**config.mk**
```make
export PLATFORM = asap7
export DESIGN_NAME = pulse_sequencer
export DESIGN_NICKNAME = d
export VERILOG_FILES = /design/src/rtl/pulse_sequencer_pkg.sv /design/src/rtl/pulse_sequencer_window.sv /design/src/rtl/pulse_sequencer.sv
export SDC_FILE = /design/constraint.sdc
export NUM_CORES = 1
export LEC_CHECK = 0
export BUFFER_PORTS_ARGS = -buffer_cell BUFx4_ASAP7_75t_R
export CAP_MARGIN = 20
export CORE_ASPECT_RATIO = 1.25
export CORE_MARGIN = 2
export CORE_UTILIZATION = 56
export CORNER = BC
export CTS_CLUSTER_DIAMETER = 50
export CTS_CLUSTER_SIZE = 25
export DETAILED_ROUTE_END_ITERATION = 10
export PLACE_DENSITY = 0.8
export SLEW_MARGIN = 40
export SYNTH_ARGS = -nofsm -noshare
export SYNTH_HDL_FRONTEND = slang
export SYNTH_SLANG_ARGS = --single-unit
```
**constraint.sdc**
```tcl
# times in ps, capacitances in fF
create_clock -name clock -period 680 [get_ports clock]
set_clock_uncertainty 15 [all_clocks]
set_input_delay 0 -clock clock [delete_from_list [all_inputs] [get_ports clock]]
set_output_delay 0 -clock clock [all_outputs]
set_load 5 [all_outputs]
```
**src/rtl/pulse_sequencer_pkg.sv**
```systemverilog
// Shared definitions for the pulse sequencer: FSM state encoding and
// the helper macro that slices one channel out of a flattened config bus.
`ifndef PULSE_SEQUENCER_PKG_SV
`define PULSE_SEQUENCER_PKG_SV

// Channel i of a bus packed as consecutive w-bit fields.
`define PS_SLICE(bus, i, w) bus[(i)*(w) +: (w)]

package pulse_sequencer_pkg;

    typedef enum logic [1:0] {
        ST_IDLE = 2'd0,
        ST_RUN  = 2'd1,
        ST_DONE = 2'd2
    } state_t;

endpackage

`endif

```
**src/rtl/pulse_sequencer_window.sv**
```systemverilog
// pulse_window: one channel's registered pulse window.
// Ports: clock/reset, i_count (shared tick), i_delay/i_width (channel
// config), i_run (sequence running), o_window (registered pulse bit).
module pulse_window #(
    parameter int counter_width = 8
) (
    input  logic                     clock,
    input  logic                     reset,
    input  logic [counter_width:0]   i_count,
    input  logic [counter_width-1:0] i_delay,
    input  logic [counter_width-1:0] i_width,
    input  logic                     i_run,
    output logic                     o_window
);

    logic [counter_width:0] w_begin;
    logic [counter_width:0] w_stop;
    logic                   r_window;

    // One extra bit keeps delay+width from wrapping.
    assign w_begin = {1'b0, i_delay};
    assign w_stop  = w_begin + {1'b0, i_width};

    always_ff @(posedge clock) begin
        if (reset) begin
            r_window <= 1'b0;
        end else begin
            r_window <= i_run
                     && (i_count >= w_begin)
                     && (i_count < w_stop);
        end
    end

    assign o_window = r_window;

endmodule

```
**src/rtl/pulse_sequencer.sv**
```systemverilog
// pulse_sequencer: on start, each channel emits one pulse at its own
// delay/width, timed from one shared tick counter.
// Ports: clock, reset (sync, active-high), start, abort,
// delay_config/width_config (flattened per channel), channel_out,
// busy (RUN or DONE), done (one-cycle completion strobe).
module pulse_sequencer
    import pulse_sequencer_pkg::*;
#(
    parameter int channel_count = 4,
    parameter int counter_width = 8
) (
    input  logic                                   clock,
    input  logic                                   reset,
    input  logic                                   start,
    input  logic                                   abort,
    input  logic [channel_count*counter_width-1:0] delay_config,
    input  logic [channel_count*counter_width-1:0] width_config,
    output logic [channel_count-1:0]               channel_out,
    output logic                                   busy,
    output logic                                   done
);

    localparam int CW = counter_width + 1;
    localparam int BW = channel_count * counter_width;

    state_t          r_state;
    state_t          w_state_nxt;
    logic [CW-1:0]   r_cnt;
    logic [CW-1:0]   w_cnt_nxt;
    logic [CW-1:0]   r_end;
    logic [CW-1:0]   w_end_in;
    logic [BW-1:0]   r_dly;
    logic [BW-1:0]   r_wid;
    logic [BW-1:0]   w_dly;
    logic [BW-1:0]   w_wid;
    logic            w_capture;
    logic            w_run_nxt;
    logic            r_busy;
    logic            r_done;

    // Last tick of the run, over enabled channels only.
    always_comb begin : end_calc
        logic [CW-1:0] sum;
        sum      = '0;
        w_end_in = '0;
        for (int i = 0; i < channel_count; i++) begin
            sum = {1'b0, `PS_SLICE(delay_config, i, counter_width)}
                + {1'b0, `PS_SLICE(width_config, i, counter_width)};
            if ((`PS_SLICE(width_config, i, counter_width) != '0)
                && (sum > w_end_in)) begin
                w_end_in = sum;
            end
        end
    end

    always_comb begin
        w_state_nxt = r_state;
        w_cnt_nxt   = '0;
        w_capture   = 1'b0;
        unique case (r_state)
            ST_IDLE: begin
                if (start && !abort) begin
                    w_capture   = 1'b1;
                    w_state_nxt = (w_end_in == '0) ? ST_DONE : ST_RUN;
                end
            end
            ST_RUN: begin
                if (abort) begin
                    w_state_nxt = ST_IDLE;
                end else begin
                    w_cnt_nxt = r_cnt + {{counter_width{1'b0}}, 1'b1};
                    if (w_cnt_nxt == r_end) begin
                        w_state_nxt = ST_DONE;
                    end
                end
            end
            ST_DONE: begin
                w_state_nxt = ST_IDLE;
            end
            default: begin
                w_state_nxt = ST_IDLE;
            end
        endcase
    end

    always_ff @(posedge clock) begin
        if (reset) begin
            r_state <= ST_IDLE;
            r_cnt   <= '0;
            r_end   <= '0;
            r_dly   <= '0;
            r_wid   <= '0;
            r_busy  <= 1'b0;
            r_done  <= 1'b0;
        end else begin
            r_state <= w_state_nxt;
            r_cnt   <= w_cnt_nxt;
            if (w_capture) begin
                r_dly <= delay_config;
                r_wid <= width_config;
                r_end <= w_end_in;
            end
            r_busy <= (w_state_nxt != ST_IDLE);
            r_done <= (w_state_nxt == ST_DONE);
        end
    end

    // Windows are evaluated on next-cycle values so the registered
    // outputs line up with the state register (tick 0 right after start).
    assign w_dly     = w_capture ? delay_config : r_dly;
    assign w_wid     = w_capture ? width_config : r_wid;
    assign w_run_nxt = (w_state_nxt == ST_RUN);

    for (genvar g = 0; g < channel_count; g++) begin : g_ch
        pulse_window #(
            .counter_width(counter_width)
        ) u_win (
            .clock   (clock),
            .reset   (reset),
            .i_count (w_cnt_nxt),
            .i_delay (`PS_SLICE(w_dly, g, counter_width)),
            .i_width (`PS_SLICE(w_wid, g, counter_width)),
            .i_run   (w_run_nxt),
            .o_window(channel_out[g])
        );
    end

    assign busy = r_busy;
    assign done = r_done;

endmodule

```
# Word-level counts from Yosys, hierarchy flattened
# Cells that the tools add are included.
# W data, S select, Z words.
# op_classes
addsub	9
n_lt_le_gt_ge	12
n_eq_ne	4
mux	15
reduce_logical	21
# op_table
cell	n
$add A8 B8 Y9	8
$mux W32	2
$mux W9	6
$ge A9 B8 Y1	4
$lt A9 B9 Y1	4
$reduce_bool A8 Y1	4
$gt A9 B9 Y1	3
$logic_and A1 B1 Y1	13
$add A9 B1 Y9 const B	1
$eq A9 B9 Y1	1
$gt A9 B1 Y1 const B	1
$logic_not A9 Y1	1
$mux W2	4
$eq A2 B1 Y1 const B	2
$pmux W2 S2	1
$eq A2 B2 Y1 const B	1
$logic_not A2 Y1	1
$mux W1	2
$reduce_bool A2 Y1	1
$logic_not A1 Y1	1
# totals
ff_bits	90
in_bits	68
output_inout_bits	6
word_cells	72

# Logic depth before layout (Yosys ltp)
# Gate-level depths: netlist of run 1.
# logic_depth
depth_word	20
depth_mapped	28
depth_no_buf	25

# Hierarchy
# Synthesis of run 1 repeated with hierarchy kept, for this count alone.
# hier_totals
hier_cells	1107
area_unflattened_um2	133.684
# by_module_without_submodules
module	n_inst	cells_each	area_each_um2	seq_area_each_um2
pulse_sequencer	1	805	98.517	24.786
pulse_window (g_ch[0].u_win ...)	2	77	8.952	0.292
pulse_window (g_ch[2].u_win ...)	2	74	8.631	0.292

# Least setup slack after synthesis of run 1
# OpenSTA, ideal clock, no wires.
# synth_timing
path_type	in2reg
from	input delay_config[8]
to	register g_ch[0].u_win.r_window
setup_time_ps	15.2
t_arrival_ps	636.2
required_time_ps	649.8
slack_ps	13.6
cell_stages	27
path_buffers	2
path_cell_list	AND2x2 FAx1 FAx1 MAJx2 AOI21x1 OAI21x1 MAJx2 INVx1 FAx1 INVx1 OR3x1 AO22x2 OR5x1 BUFx6f AO32x1 AO32x1 OR3x1 OA31x2 OA211x2 AO21x1 XNOR2x2 AND5x2 AOI221x1 BUFx6f AO21x2 AOI211x1 OA31x2
# synth_between
elab_chain_cells	17
# synth_lines
item	line_no	rtl
start: declaration	pulse_sequencer.sv:16	input logic [channel_count*counter_width-1:0] delay_config,
$add A8 B8 Y9 (*)	pulse_sequencer.sv:47	sum = {1'b0, `PS_SLICE(delay_config, i, counter_width)}
$gt A9 B9 Y1	pulse_sequencer.sv:50	&& (sum > w_end_in)) begin
$logic_and A1 B1 Y1	pulse_sequencer.sv:49	if ((`PS_SLICE(width_config, i, counter_width) != '0)
$mux W9 (*)	pulse_sequencer.sv:49	
$gt A9 B9 Y1	pulse_sequencer.sv:50	
$logic_and A1 B1 Y1	pulse_sequencer.sv:49	
$mux W9 (*)	pulse_sequencer.sv:49	
$gt A9 B9 Y1	pulse_sequencer.sv:50	
$logic_and A1 B1 Y1	pulse_sequencer.sv:49	
$mux W9 (*)	pulse_sequencer.sv:49	
$logic_not A9 Y1 (*)	pulse_sequencer.sv:64	w_state_nxt = (w_end_in == '0) ? ST_DONE : ST_RUN;
$mux W2 (*)	pulse_sequencer.sv:64	
$mux W2 (*)	pulse_sequencer.sv:62	if (start && !abort) begin
$pmux W2 S2 (*)	pulse_sequencer.sv:60	unique case (r_state)
$eq A2 B1 Y1 (*)	pulse_sequencer.sv:112	assign w_run_nxt = (w_state_nxt == ST_RUN);
$logic_and A1 B1 Y1 (*)	pulse_sequencer_window.sv:29	&& (i_count >= w_begin)
$logic_and A1 B1 Y1 (*)	pulse_sequencer_window.sv:30	&& (i_count < w_stop);
end signal: assignment	pulse_sequencer_window.sv:28	r_window <= i_run
end: declaration	pulse_sequencer_window.sv:18	logic r_window;
# Mark *: on every way between the ends. The rest lies on a longest branch, timed or not.
# A chain may end at the register's enable or synchronous reset.

# Worst setup path in the final report of run 1
# layout_timing
from	input delay_config[8]
to	register g_ch[3].u_win.r_window
# layout_between
elab_chain_cells	17
# layout_lines
item	line_no
$add A8 B8 Y9 (*)	pulse_sequencer.sv:47
$gt A9 B9 Y1	pulse_sequencer.sv:50
$logic_and A1 B1 Y1	pulse_sequencer.sv:49
$mux W9 (*)	pulse_sequencer.sv:49
$gt A9 B9 Y1	pulse_sequencer.sv:50
$logic_and A1 B1 Y1	pulse_sequencer.sv:49
$mux W9 (*)	pulse_sequencer.sv:49
$gt A9 B9 Y1	pulse_sequencer.sv:50
$logic_and A1 B1 Y1	pulse_sequencer.sv:49
$mux W9 (*)	pulse_sequencer.sv:49
$logic_not A9 Y1 (*)	pulse_sequencer.sv:64
$mux W2 (*)	pulse_sequencer.sv:64
$mux W2 (*)	pulse_sequencer.sv:62
$pmux W2 S2 (*)	pulse_sequencer.sv:60
$eq A2 B1 Y1 (*)	pulse_sequencer.sv:112
$logic_and A1 B1 Y1 (*)	pulse_sequencer_window.sv:29
$logic_and A1 B1 Y1 (*)	pulse_sequencer_window.sv:30
end signal: assignment	pulse_sequencer_window.sv:28
end: declaration	pulse_sequencer_window.sv:18
# Marks and branches as above.

==> results of run 1 <==
==> power by group through the flow <==
stage | registers, mW | clock network [mW] | logic (mW)
3_3_place_gp | 0.231 | 0 | 0.547
6_report | 0.223 | 0.137 | 0.578
4_1_cts | 0.223 | 0.136 | 0.574
5_1_grt | 0.224 | 0.142 | 0.599
3_5_place_dp | 0.231 | 0 | 0.551
2_1_floorplan | 0.230 | 0 | 0.490
==> metal layers <==
metal	share of wire [%]	GRT usage, %	vias up
M7	0	0	-
M4	9.3	2.310	57
M5	3.0	2.353	0
M6	0	0	0
M1	-	-	3622
M3	54	22.34	586
M2	34	20.45	5267
==> Yosys cell counts, drive strengths merged, types with 8 or more instances <==
cell type	count
AND2	61
AO21	88
AOI21	12
XNOR2	29
MAJ	67
OA31	8
AND4	10
XOR2	20
NAND2	35
OR3	24
AND3	19
OR2	20
INV	101
FA	47
DFFHQN	89
OA21	22
OR4	16
AOI211	20
NOR2	115
OAI21	13
OA211	15
AO32	10
BUF	73
AO211	11
OR5	8
==> cells by family (layout without fill, tap and decap cells) <==
group / after synthesis / after routing / synth area share [%]
AND/OR/NAND/NOR: 319 / 319 / 24.46
AO/OA/AOI/OAI: 229 / 229 / 23.65
buffers and inverters: 174 / 389 / 8.857
adder cells (fa/ha/maj): 114 / 114 / 15.15
flip-flops: 89 / 89 / 21.39
XOR/XNOR: 49 / 49 / 6.490
==> state kept, by name, summed over array words and instances (netlist names) <==
name and flops:
r_dly 32, busy 1, r_cnt 9, r_wid 32
r_state 2, r_end 9, g_ch.u_win.o_window 4
==> path summary, 6_finish.rpt <==
kind              depth (start not counted)  slack, ps        startpoint                endpoint
setup / recovery                         29         36   delay_config[8]  g_ch[3].u_win.o_window
hold / removal                            6        0.8  delay_config[26]               r_dly[26]
setup reg to reg                         19        148        r_state[0]  g_ch[3].u_win.o_window
hold reg to reg                           1         27          r_end[0]                r_end[0]
==> area by class of cell <==
cell class,count,area (µm²)
multi-input combinational,711,84.64
clock buffer,12,1.502
fill,1021,68.88
clock inverter,4,0.3937
inverter,101,4.418
tap,120,3.499
sequential,89,25.95
timing repair buffer,272,22.42
==> worst max-delay path, delay by kind of cell <==
kind,cells,cell delay [ps]
fa+ha+maj,6,161
xor+xnor,1,19
buf+inv,6,110
simple gates,3,86
compound gates,13,287
==> impl_metrics.tcl, run 1 <==
set metrics [dict create \
    status "finished clean" \
    core-area_um2 211.7 \
    max_freq_mhz 1553 \
    htreeDepth 3 \
    cts_setup_buffers 0 \
    p_sw_mw 0.3777 \
    nets 1299 \
    combPwrFrac_pct 61.6 \
    wirelength_mm 2.877 \
    criticalPathCategory "input port to flop" \
    start_kind "input port" \
    internal_power_mw 0.5607 \
    final_cell_count_no_fill 1309 \
    dr_wl_m3_mm 1.541 \
    area_growth_pct 17.73 \
    finalCriticalPeriod_ps 644.1 \
    cts_tree "built" \
    ys.flop_type "DFFHQNx1" \
    p_leak_nw 92.56 \
    drc 0 \
    synthesis.area_um2 121.3 \
    avgRoutedWirePerCell_um 2.198 \
    synth_top_area_share_pct 21.39 \
    syn_avg_cell_area_um2 0.1246 \
    io_pins 74 \
    io_buffers 73 \
    switching_share_pct 40.25 \
    finalWorstSetupSlack_ps 35.89 \
    critical_path_arrival_ps 671 \
    yosysSeqAreaShare_pct 21.39 \
    netlist_top_cells_area "DFFHQNx1 (21%), NOR2x1 (8.2%), FAx1 (7.9%), MAJx2 (7.2%), AO21x1 (6.2%)" \
    dieArea_um2 351.1 \
    tns_ps 0 \
    wl_m2_um 982 \
    dpl_cell_area_um2 128.5 \
    ys_warn_count 1 \
    cts.hold.buffers_added 170 \
    layout_worst_path_cycle_share_pct 94.72 \
    post-route-util_pct 67.47 \
    seq_power_share_pct 23.8 \
    slowest_delay_ps 42 \
    mostFrequentLayoutCells "BUFx2 (171), NOR2x1 (114), INVx1 (101)" \
    drive_gt1_share_pct 47.52 \
    required_ps 707 \
    async_flop_share_pct 0 \
    min_path_type "input port to flop" \
    root_buffer "BUFx4" \
    die_h_um 20.46 \
    cp_slowest_cell "OR5x1" \
    grt_pass1_wl_mm 4.495 \
    worst_slew_pin_slew_ps 170.1 \
    vias 9532 \
    power.total_mw 0.9384 \
    initialDrtViolationCount 178 \
    clk_latency_ps 51 \
    path_clk_slew_ps 24 \
    dp_hpwl_mm 2.204 \
    cts.sinks 89 \
    maxSlewViolCount 0 \
    gp_congestion 0.6019 \
    cts_resized 0 \
    dr_wl_m4_um 267 \
    cts_buffer_depth 2 \
    viasPerCell 7.282 \
    cp-end-kind "flop" \
    antenna_cells 0 \
    place_ws_ps -4.136 \
    syn_inst 974 \
    yosysTopAreaCell "DFFHQNx1" \
    grt.total_usage_pct 9.885 \
    synth_cell_types 52 \
    grt_max_degree 38 \
    final_area_um2 142.8 \
    cap_violations 0 \
    relSlewSlack_pct 46.85 \
    ir_drop_uv 2337 \
    hold_viol_final 0 \
    grt_setup_unrepaired "false" \
    synth_seq_cells 89 \
    drtPass1Iterations 4 \
    powerDensity_nw_per_um2 6571 \
    tritoncts.num_buffers 9 \
    rows 60 \
    whs_ps 0.8498 \
    setup_viol 0 \
    cp_max_fo 9 \
    mostFrequentLayoutCell "BUFx2" \
    grt_pass1_vias 8688 \
    clkPwrFrac_pct 14.6 \
    syn_nets 1089 \
    grt_overflow 0 \
    place_inst 1122 \
    start_util_pct 57.31 \
    ant_nets 0 \
    die_w_um 17.16 \
]
Power figures use the tool's default switching activity.
==> inputs of run 2 (changes only) <==
- ABC_AREA: not set -> 1
- CORE_UTILIZATION: 56 -> 57
- CTS_BUF_LIST: not set -> BUFx4_ASAP7_75t_R BUFx8_ASAP7_75t_R
- PLACE_DENSITY: 0.8 -> 0.81
==> impl_metrics.tcl, run 2 <==
set metrics [dict create \
    finalCriticalPeriod_ps 657.7 \
    vias 11110 \
    ir_drop_uv 2430 \
    cts_buffer_depth 2 \
    ys_top_cells_by_count "INVx1 (175), NOR2x1 (170), NAND2x1 (120)" \
    slowest_delay_ps 55 \
    synthesis.area_um2 137.8 \
    cts_setup_buffers 0 \
    r2r_end "g_ch[0].u_win.o_window" \
    core-area_um2 235.1 \
    io_buffers 73 \
    nets 1540 \
    cp_slowest_cell "FAx1" \
    grt_setup_unrepaired "false" \
    startpoint "delay_config[8]" \
    worst_slew_pin_slew_ps 180.4 \
    antenna_cells 0 \
    p_leak_nw 100.4 \
    grt_max_degree 72 \
    dieArea_um2 382.9 \
    r2r_cells 20 \
    critical_path_arrival_ps 683 \
    place_inst 1362 \
    reg.largest.list "r_dly: 32 flops, r_wid: 32 flops" \
    tritoncts.num_buffers 9 \
    crit_path_frequent_cell "NOR2x1" \
    relSlewSlack_pct 43.63 \
    yosysTopAreaCell "DFFHQNx1" \
    criticalPathCategory "input port to flop" \
    switching_share_pct 50.38 \
    drive_gt1_share_pct 32.24 \
    reg2reg_from "r_state[0]" \
    cp_max_fo 15 \
    htreeDepth 3 \
    ys.flop_type "DFFHQNx1" \
    gp_congestion 0.6203 \
    avgRoutedWirePerCell_um 2.152 \
    async_flop_share_pct 0 \
    place_ws_ps -10.71 \
    yosysMostFrequentCell "INVx1" \
    p_sw_mw 0.5077 \
    reg2reg_setup_slack_ps 125 \
    synth_cell_types 41 \
    syn_avg_cell_area_um2 0.1138 \
    wirelength_mm 3.348 \
    synth_seq_cells 89 \
    io_pins 74 \
    grt_pass1_wl_mm 5.218 \
    root_buffer "BUFx4" \
    final_cell_count_no_fill 1556 \
    status "finished clean" \
    clk_latency_ps 53 \
    cap_violations 0 \
    mostFrequentLayoutCells "BUFx2 (178), INVx1 (175), NOR2x1 (170)" \
    cp_top_family "simple AND/OR/NAND/NOR gates" \
    initialDrtViolationCount 245 \
    grt.total_usage_pct 10.55 \
    layout_worst_path_cycle_share_pct 96.72 \
    cp-end-kind "flop" \
    drtPass1Iterations 4 \
    drc 0 \
    cp.buffers_inverters 6 \
    max_freq_mhz 1520 \
    holdPathEnd "r_dly[18]" \
    start_util_pct 58.59 \
    worstHoldStart "reset" \
    powerDensity_nw_per_um2 6250 \
    seq_power_share_pct 21.4 \
    rows 63 \
    hold_viol_final 0 \
    dp_hpwl_mm 2.524 \
    ys_warn_count 1 \
    internal_power_mw 0.4999 \
    path_clk_slew_ps 26 \
    area_growth_pct 17.02 \
    tns_ps 0 \
    grt_pass1_vias 10330 \
    yosysSeqAreaShare_pct 18.84 \
    start_kind "input port" \
    clkPwrFrac_pct 13.2 \
    syn_inst 1211 \
    viasPerCell 7.139 \
    required_ps 705 \
    netlist_top_cells_area "DFFHQNx1 (19%), NOR2x1 (11%), NAND2x1 (7.6%), AOI21x1 (7.3%), OAI21x1 (7.3%)" \
    ant_nets 0 \
    cts_tree "built" \
    mostFrequentLayoutCell "BUFx2" \
    post-route-util_pct 68.56 \
    setup_viol 0 \
    maxSlewViolCount 0 \
    hold_path_depth 3 \
    power.total_mw 1.008 \
    combPwrFrac_pct 65.4 \
    die_h_um 21.38 \
    min_path_type "input port to flop" \
    finalWorstSetupSlack_ps 22.29 \
    synth_top_area_share_pct 18.84 \
    cts.sinks 89 \
    grt_overflow 0 \
    syn_nets 1326 \
    die_w_um 17.91 \
]
-- run 2: cell families (layout without fill, tap and decap cells) --
kind of cell / after synthesis / after routing / share of synthesized area (%)
and+or+nand+nor: 435 / 435 / 30.28
AOI/OAI and AO/OA: 339 / 339 / 28.44
buffers and inverters: 255 / 474 / 10.20
DFF: 89 / 89 / 18.84
adders and majority gates: 52 / 52 / 7.439
xor gates and xnor gates: 41 / 41 / 4.804
-- run 2: repair_timing --
| item | 4_1_cts | 5_1_grt |
|---|---|---|
| endpoints found under the hold margin | 70 | 0 |
| hold buffers | 178 | 0 |
| gates resized for setup | 0 | 0 |
-- run 2: final cells by class --
type,instances,area (µm²)
well taps,126,3.674
clock inverters,7,1.648
fillers,1180,73.92
multi-input cells,867,98.02
inverters,179,7.902
repair buffers,279,23.11
clock buffers,9,0.9185
flip-flops and latches,89,25.95
-- run 2: power groups by stage --
stage,sequential (mW),combinational [mW],clock [mW]
after CTS,0.216,0.653,0.132
after detailed placement,0.224,0.629,0
final,0.216,0.659,0.133
after floorplan,0.223,0.560,0
after global routing,0.217,0.683,0.138
after global placement,0.224,0.624,0
-- run 2: how the worst max path moves through the flow --
stage	to	slack, ps	depth (start not counted)
6_report	g_ch[3].u_win.o_window	22	38
5_1_grt	g_ch[2].u_win.o_window	4	38
4_1_cts	g_ch[1].u_win.o_window	34	38
3_5_place_dp	g_ch[1].u_win.o_window	-11	39
3_3_place_gp	g_ch[0].u_win.o_window	1	39
2_1_floorplan	g_ch[0].u_win.o_window	-23	36
-- run 2: per-layer routing --
layer  share of wire (%)  global-route usage, %  routed length (µm)
M7                     0                      0                   0
M6                     0                      0                   0
M5                   2.8                  2.568                  95
M4                    12                  2.260                 388
M3                    54                  24.18                1815
M2                    31                  21.48                1049
-- run 2: worst register-to-register path, stage delays in order (launching register included) --
cell,delay (ps)
DFFHQNx1,44
AND2x2,43
AND2x2,34
BUFx6f,29
NAND2x1,67
BUFx2,17
OA21x2,20
FAx1,15
INVx1,13
FAx1,15
INVx1,14
FAx1,19
FAx1,27
FAx1,46
AO22x1,26
OAI22x1,10
MAJx2,21
AO21x1,15
OA211x2,25
AO221x1,25
NOR2x1,9
-- run 2: per-stage QoR --
stage               cell area, µm²  hold slack (ps)
detailed placement           145.7            24.61
CTS                          161.2           0.2255
finish                       161.2           0.1757
floorplan                    138.0            1.106
global route                 161.2           0.3454
global placement             145.7            24.28
==> inputs of run 3 (changes only) <==
- CELL_PAD_IN_SITES_DETAIL_PLACEMENT: not set -> 0
- CELL_PAD_IN_SITES_GLOBAL_PLACEMENT: not set -> 1
- CORE_UTILIZATION: 57 -> 44
- PLACE_DENSITY: 0.81 -> not set
- PLACE_DENSITY_LB_ADDON: not set -> 0.1
==> impl_metrics.tcl, run 3 (synthesized netlist as in run 2, its figures left out) <==
set metrics [dict create \
    status "finished, violations left" \
    violations "hold timing" \
    cp_max_fo 17 \
    gp_congestion 0.5931 \
    finalWorstSetupSlack_ps 27.29 \
    start_util_pct 44.95 \
    die_w_um 19.83 \
    htreeDepth 3 \
    critical_path_arrival_ps 676 \
    reg2reg_setup_slack_ps 134 \
    r2r_cells 19 \
    cts.sinks 89 \
    powerDensity_nw_per_um2 6340 \
    place_ws_ps -10.08 \
    grt_setup_unrepaired "false" \
    drc 0 \
    max_freq_mhz 1532 \
    finalCriticalPeriod_ps 652.7 \
    grt.total_usage_pct 9.169 \
    min_path_type "input port to flop" \
    dieArea_um2 471.6 \
    maxSlewViolCount 0 \
    holdPathEnd "r_end[0]" \
    cp_slowest_cell "FAx1" \
    grt_pass1_wl_mm 5.453 \
    use_m4_pct 1.742 \
    drtPass1Iterations 4 \
    cp-end-kind "flop" \
    worstHoldStart "reset" \
    relSlewSlack_pct 31.70 \
    grt_max_degree 72 \
    mostFrequentLayoutCells "INVx1 (175), NOR2x1 (168), BUFx2 (148)" \
    switching_share_pct 49.47 \
    avgRoutedWirePerCell_um 2.276 \
    antenna_cells 0 \
    internal_power_mw 0.5139 \
    reg.largest.list "r_dly: 32 flops, r_wid: 32 flops" \
    start_kind "input port" \
    required_ps 704 \
    n_fill_cell 1816 \
    io_pins 74 \
    reg2reg_from "r_state[0]" \
    ir_drop_uv 1603 \
    use_m3_pct 19.52 \
    final_area_um2 160.5 \
    power.total_mw 1.017 \
    hold_path_depth 4 \
    core-area_um2 306.5 \
    criticalPathCategory "input port to flop" \
    wirelength_mm 3.553 \
    tritoncts.num_buffers 9 \
    p_sw_mw 0.5033 \
    grt_pass1_vias 10050 \
    cts_buffer_depth 2 \
    path_clk_slew_ps 23 \
    area_growth_pct 16.46 \
    die_h_um 23.78 \
    layout_worst_path_cycle_share_pct 95.99 \
    whs_ps -1.094 \
    io_buffers 73 \
    use_m2_pct 20.93 \
    clkPwrFrac_pct 12.0 \
    dpl_cell_area_um2 147.4 \
    seq_power_share_pct 21.2 \
    busiest_layer "M2" \
    worst_slew_pin_slew_ps 218.6 \
    hold_viol_final 1 \
    mostFrequentLayoutCell "INVx1" \
    vias 10700 \
    dp_hpwl_mm 2.858 \
    cap_violations 0 \
    root_buffer "BUFx4" \
    p_leak_nw 100.3 \
    grt_overflow 0 \
    viasPerCell 6.851 \
    cts_tree "built" \
    rows 72 \
    r2r_end "g_ch[2].u_win.o_window" \
    slowest_delay_ps 56 \
    nets 1528 \
    initialDrtViolationCount 209 \
    ant_nets 0 \
    setup_viol 0 \
    drive_gt1_share_pct 31.83 \
    combPwrFrac_pct 66.8 \
    clk_latency_ps 52 \
]
==> run 3: changes by cell type in the layout (fill, tap and decap cells not counted), sizes merged <==
cell / delta
INV: +2
CKINVDC: -4
BUF: -11
==> run 3: how the worst max path moves through the flow <==
stage	start	to	depth (start not counted)
floorplan	delay_config[8]	g_ch[0].u_win.o_window	36
global route	delay_config[8]	r_state[0]	41
CTS	delay_config[8]	g_ch[2].u_win.o_window	39
finish	delay_config[8]	g_ch[2].u_win.o_window	40
global placement	delay_config[8]	r_state[0]	38
detailed placement	delay_config[8]	r_state[0]	38
==> run 3: critical path: cells and delay by family <==
family	cells	cell delay, ps
AND/OR/NAND/NOR	19	266
AO/OA/AOI/OAI	10	133
buffers and inverters	8	148
adder cells (fa/ha/maj)	3	107
==> run 3: layout make-up <==
class / count / area [µm²] / area share [%]
Clock buffer: 10 / 1.094 / 0.6815
Clock inverter: 5 / 0.4957 / 0.3090
Inverter: 179 / 7.902 / 4.925
Multi-Input combinational cell: 867 / 98.20 / 61.20
Sequential cell: 89 / 25.95 / 16.17
Tap cell: 144 / 4.199 / 2.617
Timing Repair Buffer: 267 / 22.61 / 14.09
==> run 3: metrics by stage <==
step	instances	util [%]	setup TNS (ps)
final	1561	52.34	0
after global routing	1561	52.34	0
after CTS	1556	52.13	0
after detailed placement	1393	48.09	-48.55
after global placement	1393	48.09	-14.84
after floorplan	1211	-	-114.2
==> run 3: routing by layer <==
| layer | vias up | wire (µm) | part of all wire (%) |
|---|---|---|---|
| M1 | 4218 | - | - |
| M2 | 5988 | 1389 | 39 |
| M3 | 424 | 1839 | 52 |
| M4 | 65 | 228 | 6.4 |
| M5 | 0 | 95 | 2.7 |
| M6 | 0 | 0 | 0 |
| M7 | - | 0 | 0 |
==> run 3: power by group through the flow <==
stage	logic (mW)	clock network (mW)	registers (mW)
2_1_floorplan	0.560	0	0.223
3_5_place_dp	0.654	0	0.224
3_3_place_gp	0.653	0	0.224
6_report	0.680	0.122	0.216
4_1_cts	0.674	0.123	0.216
5_1_grt	0.711	0.128	0.217
==> run 3: what timing repair did <==
item / 4_1_cts / 5_1_grt
hold buffers: 148 / 0
setup endpoints to repair: 0 / 5
gates resized for setup: 0 / 4
setup buffers: 0 / 5
hold endpoints to repair: 68 / 0
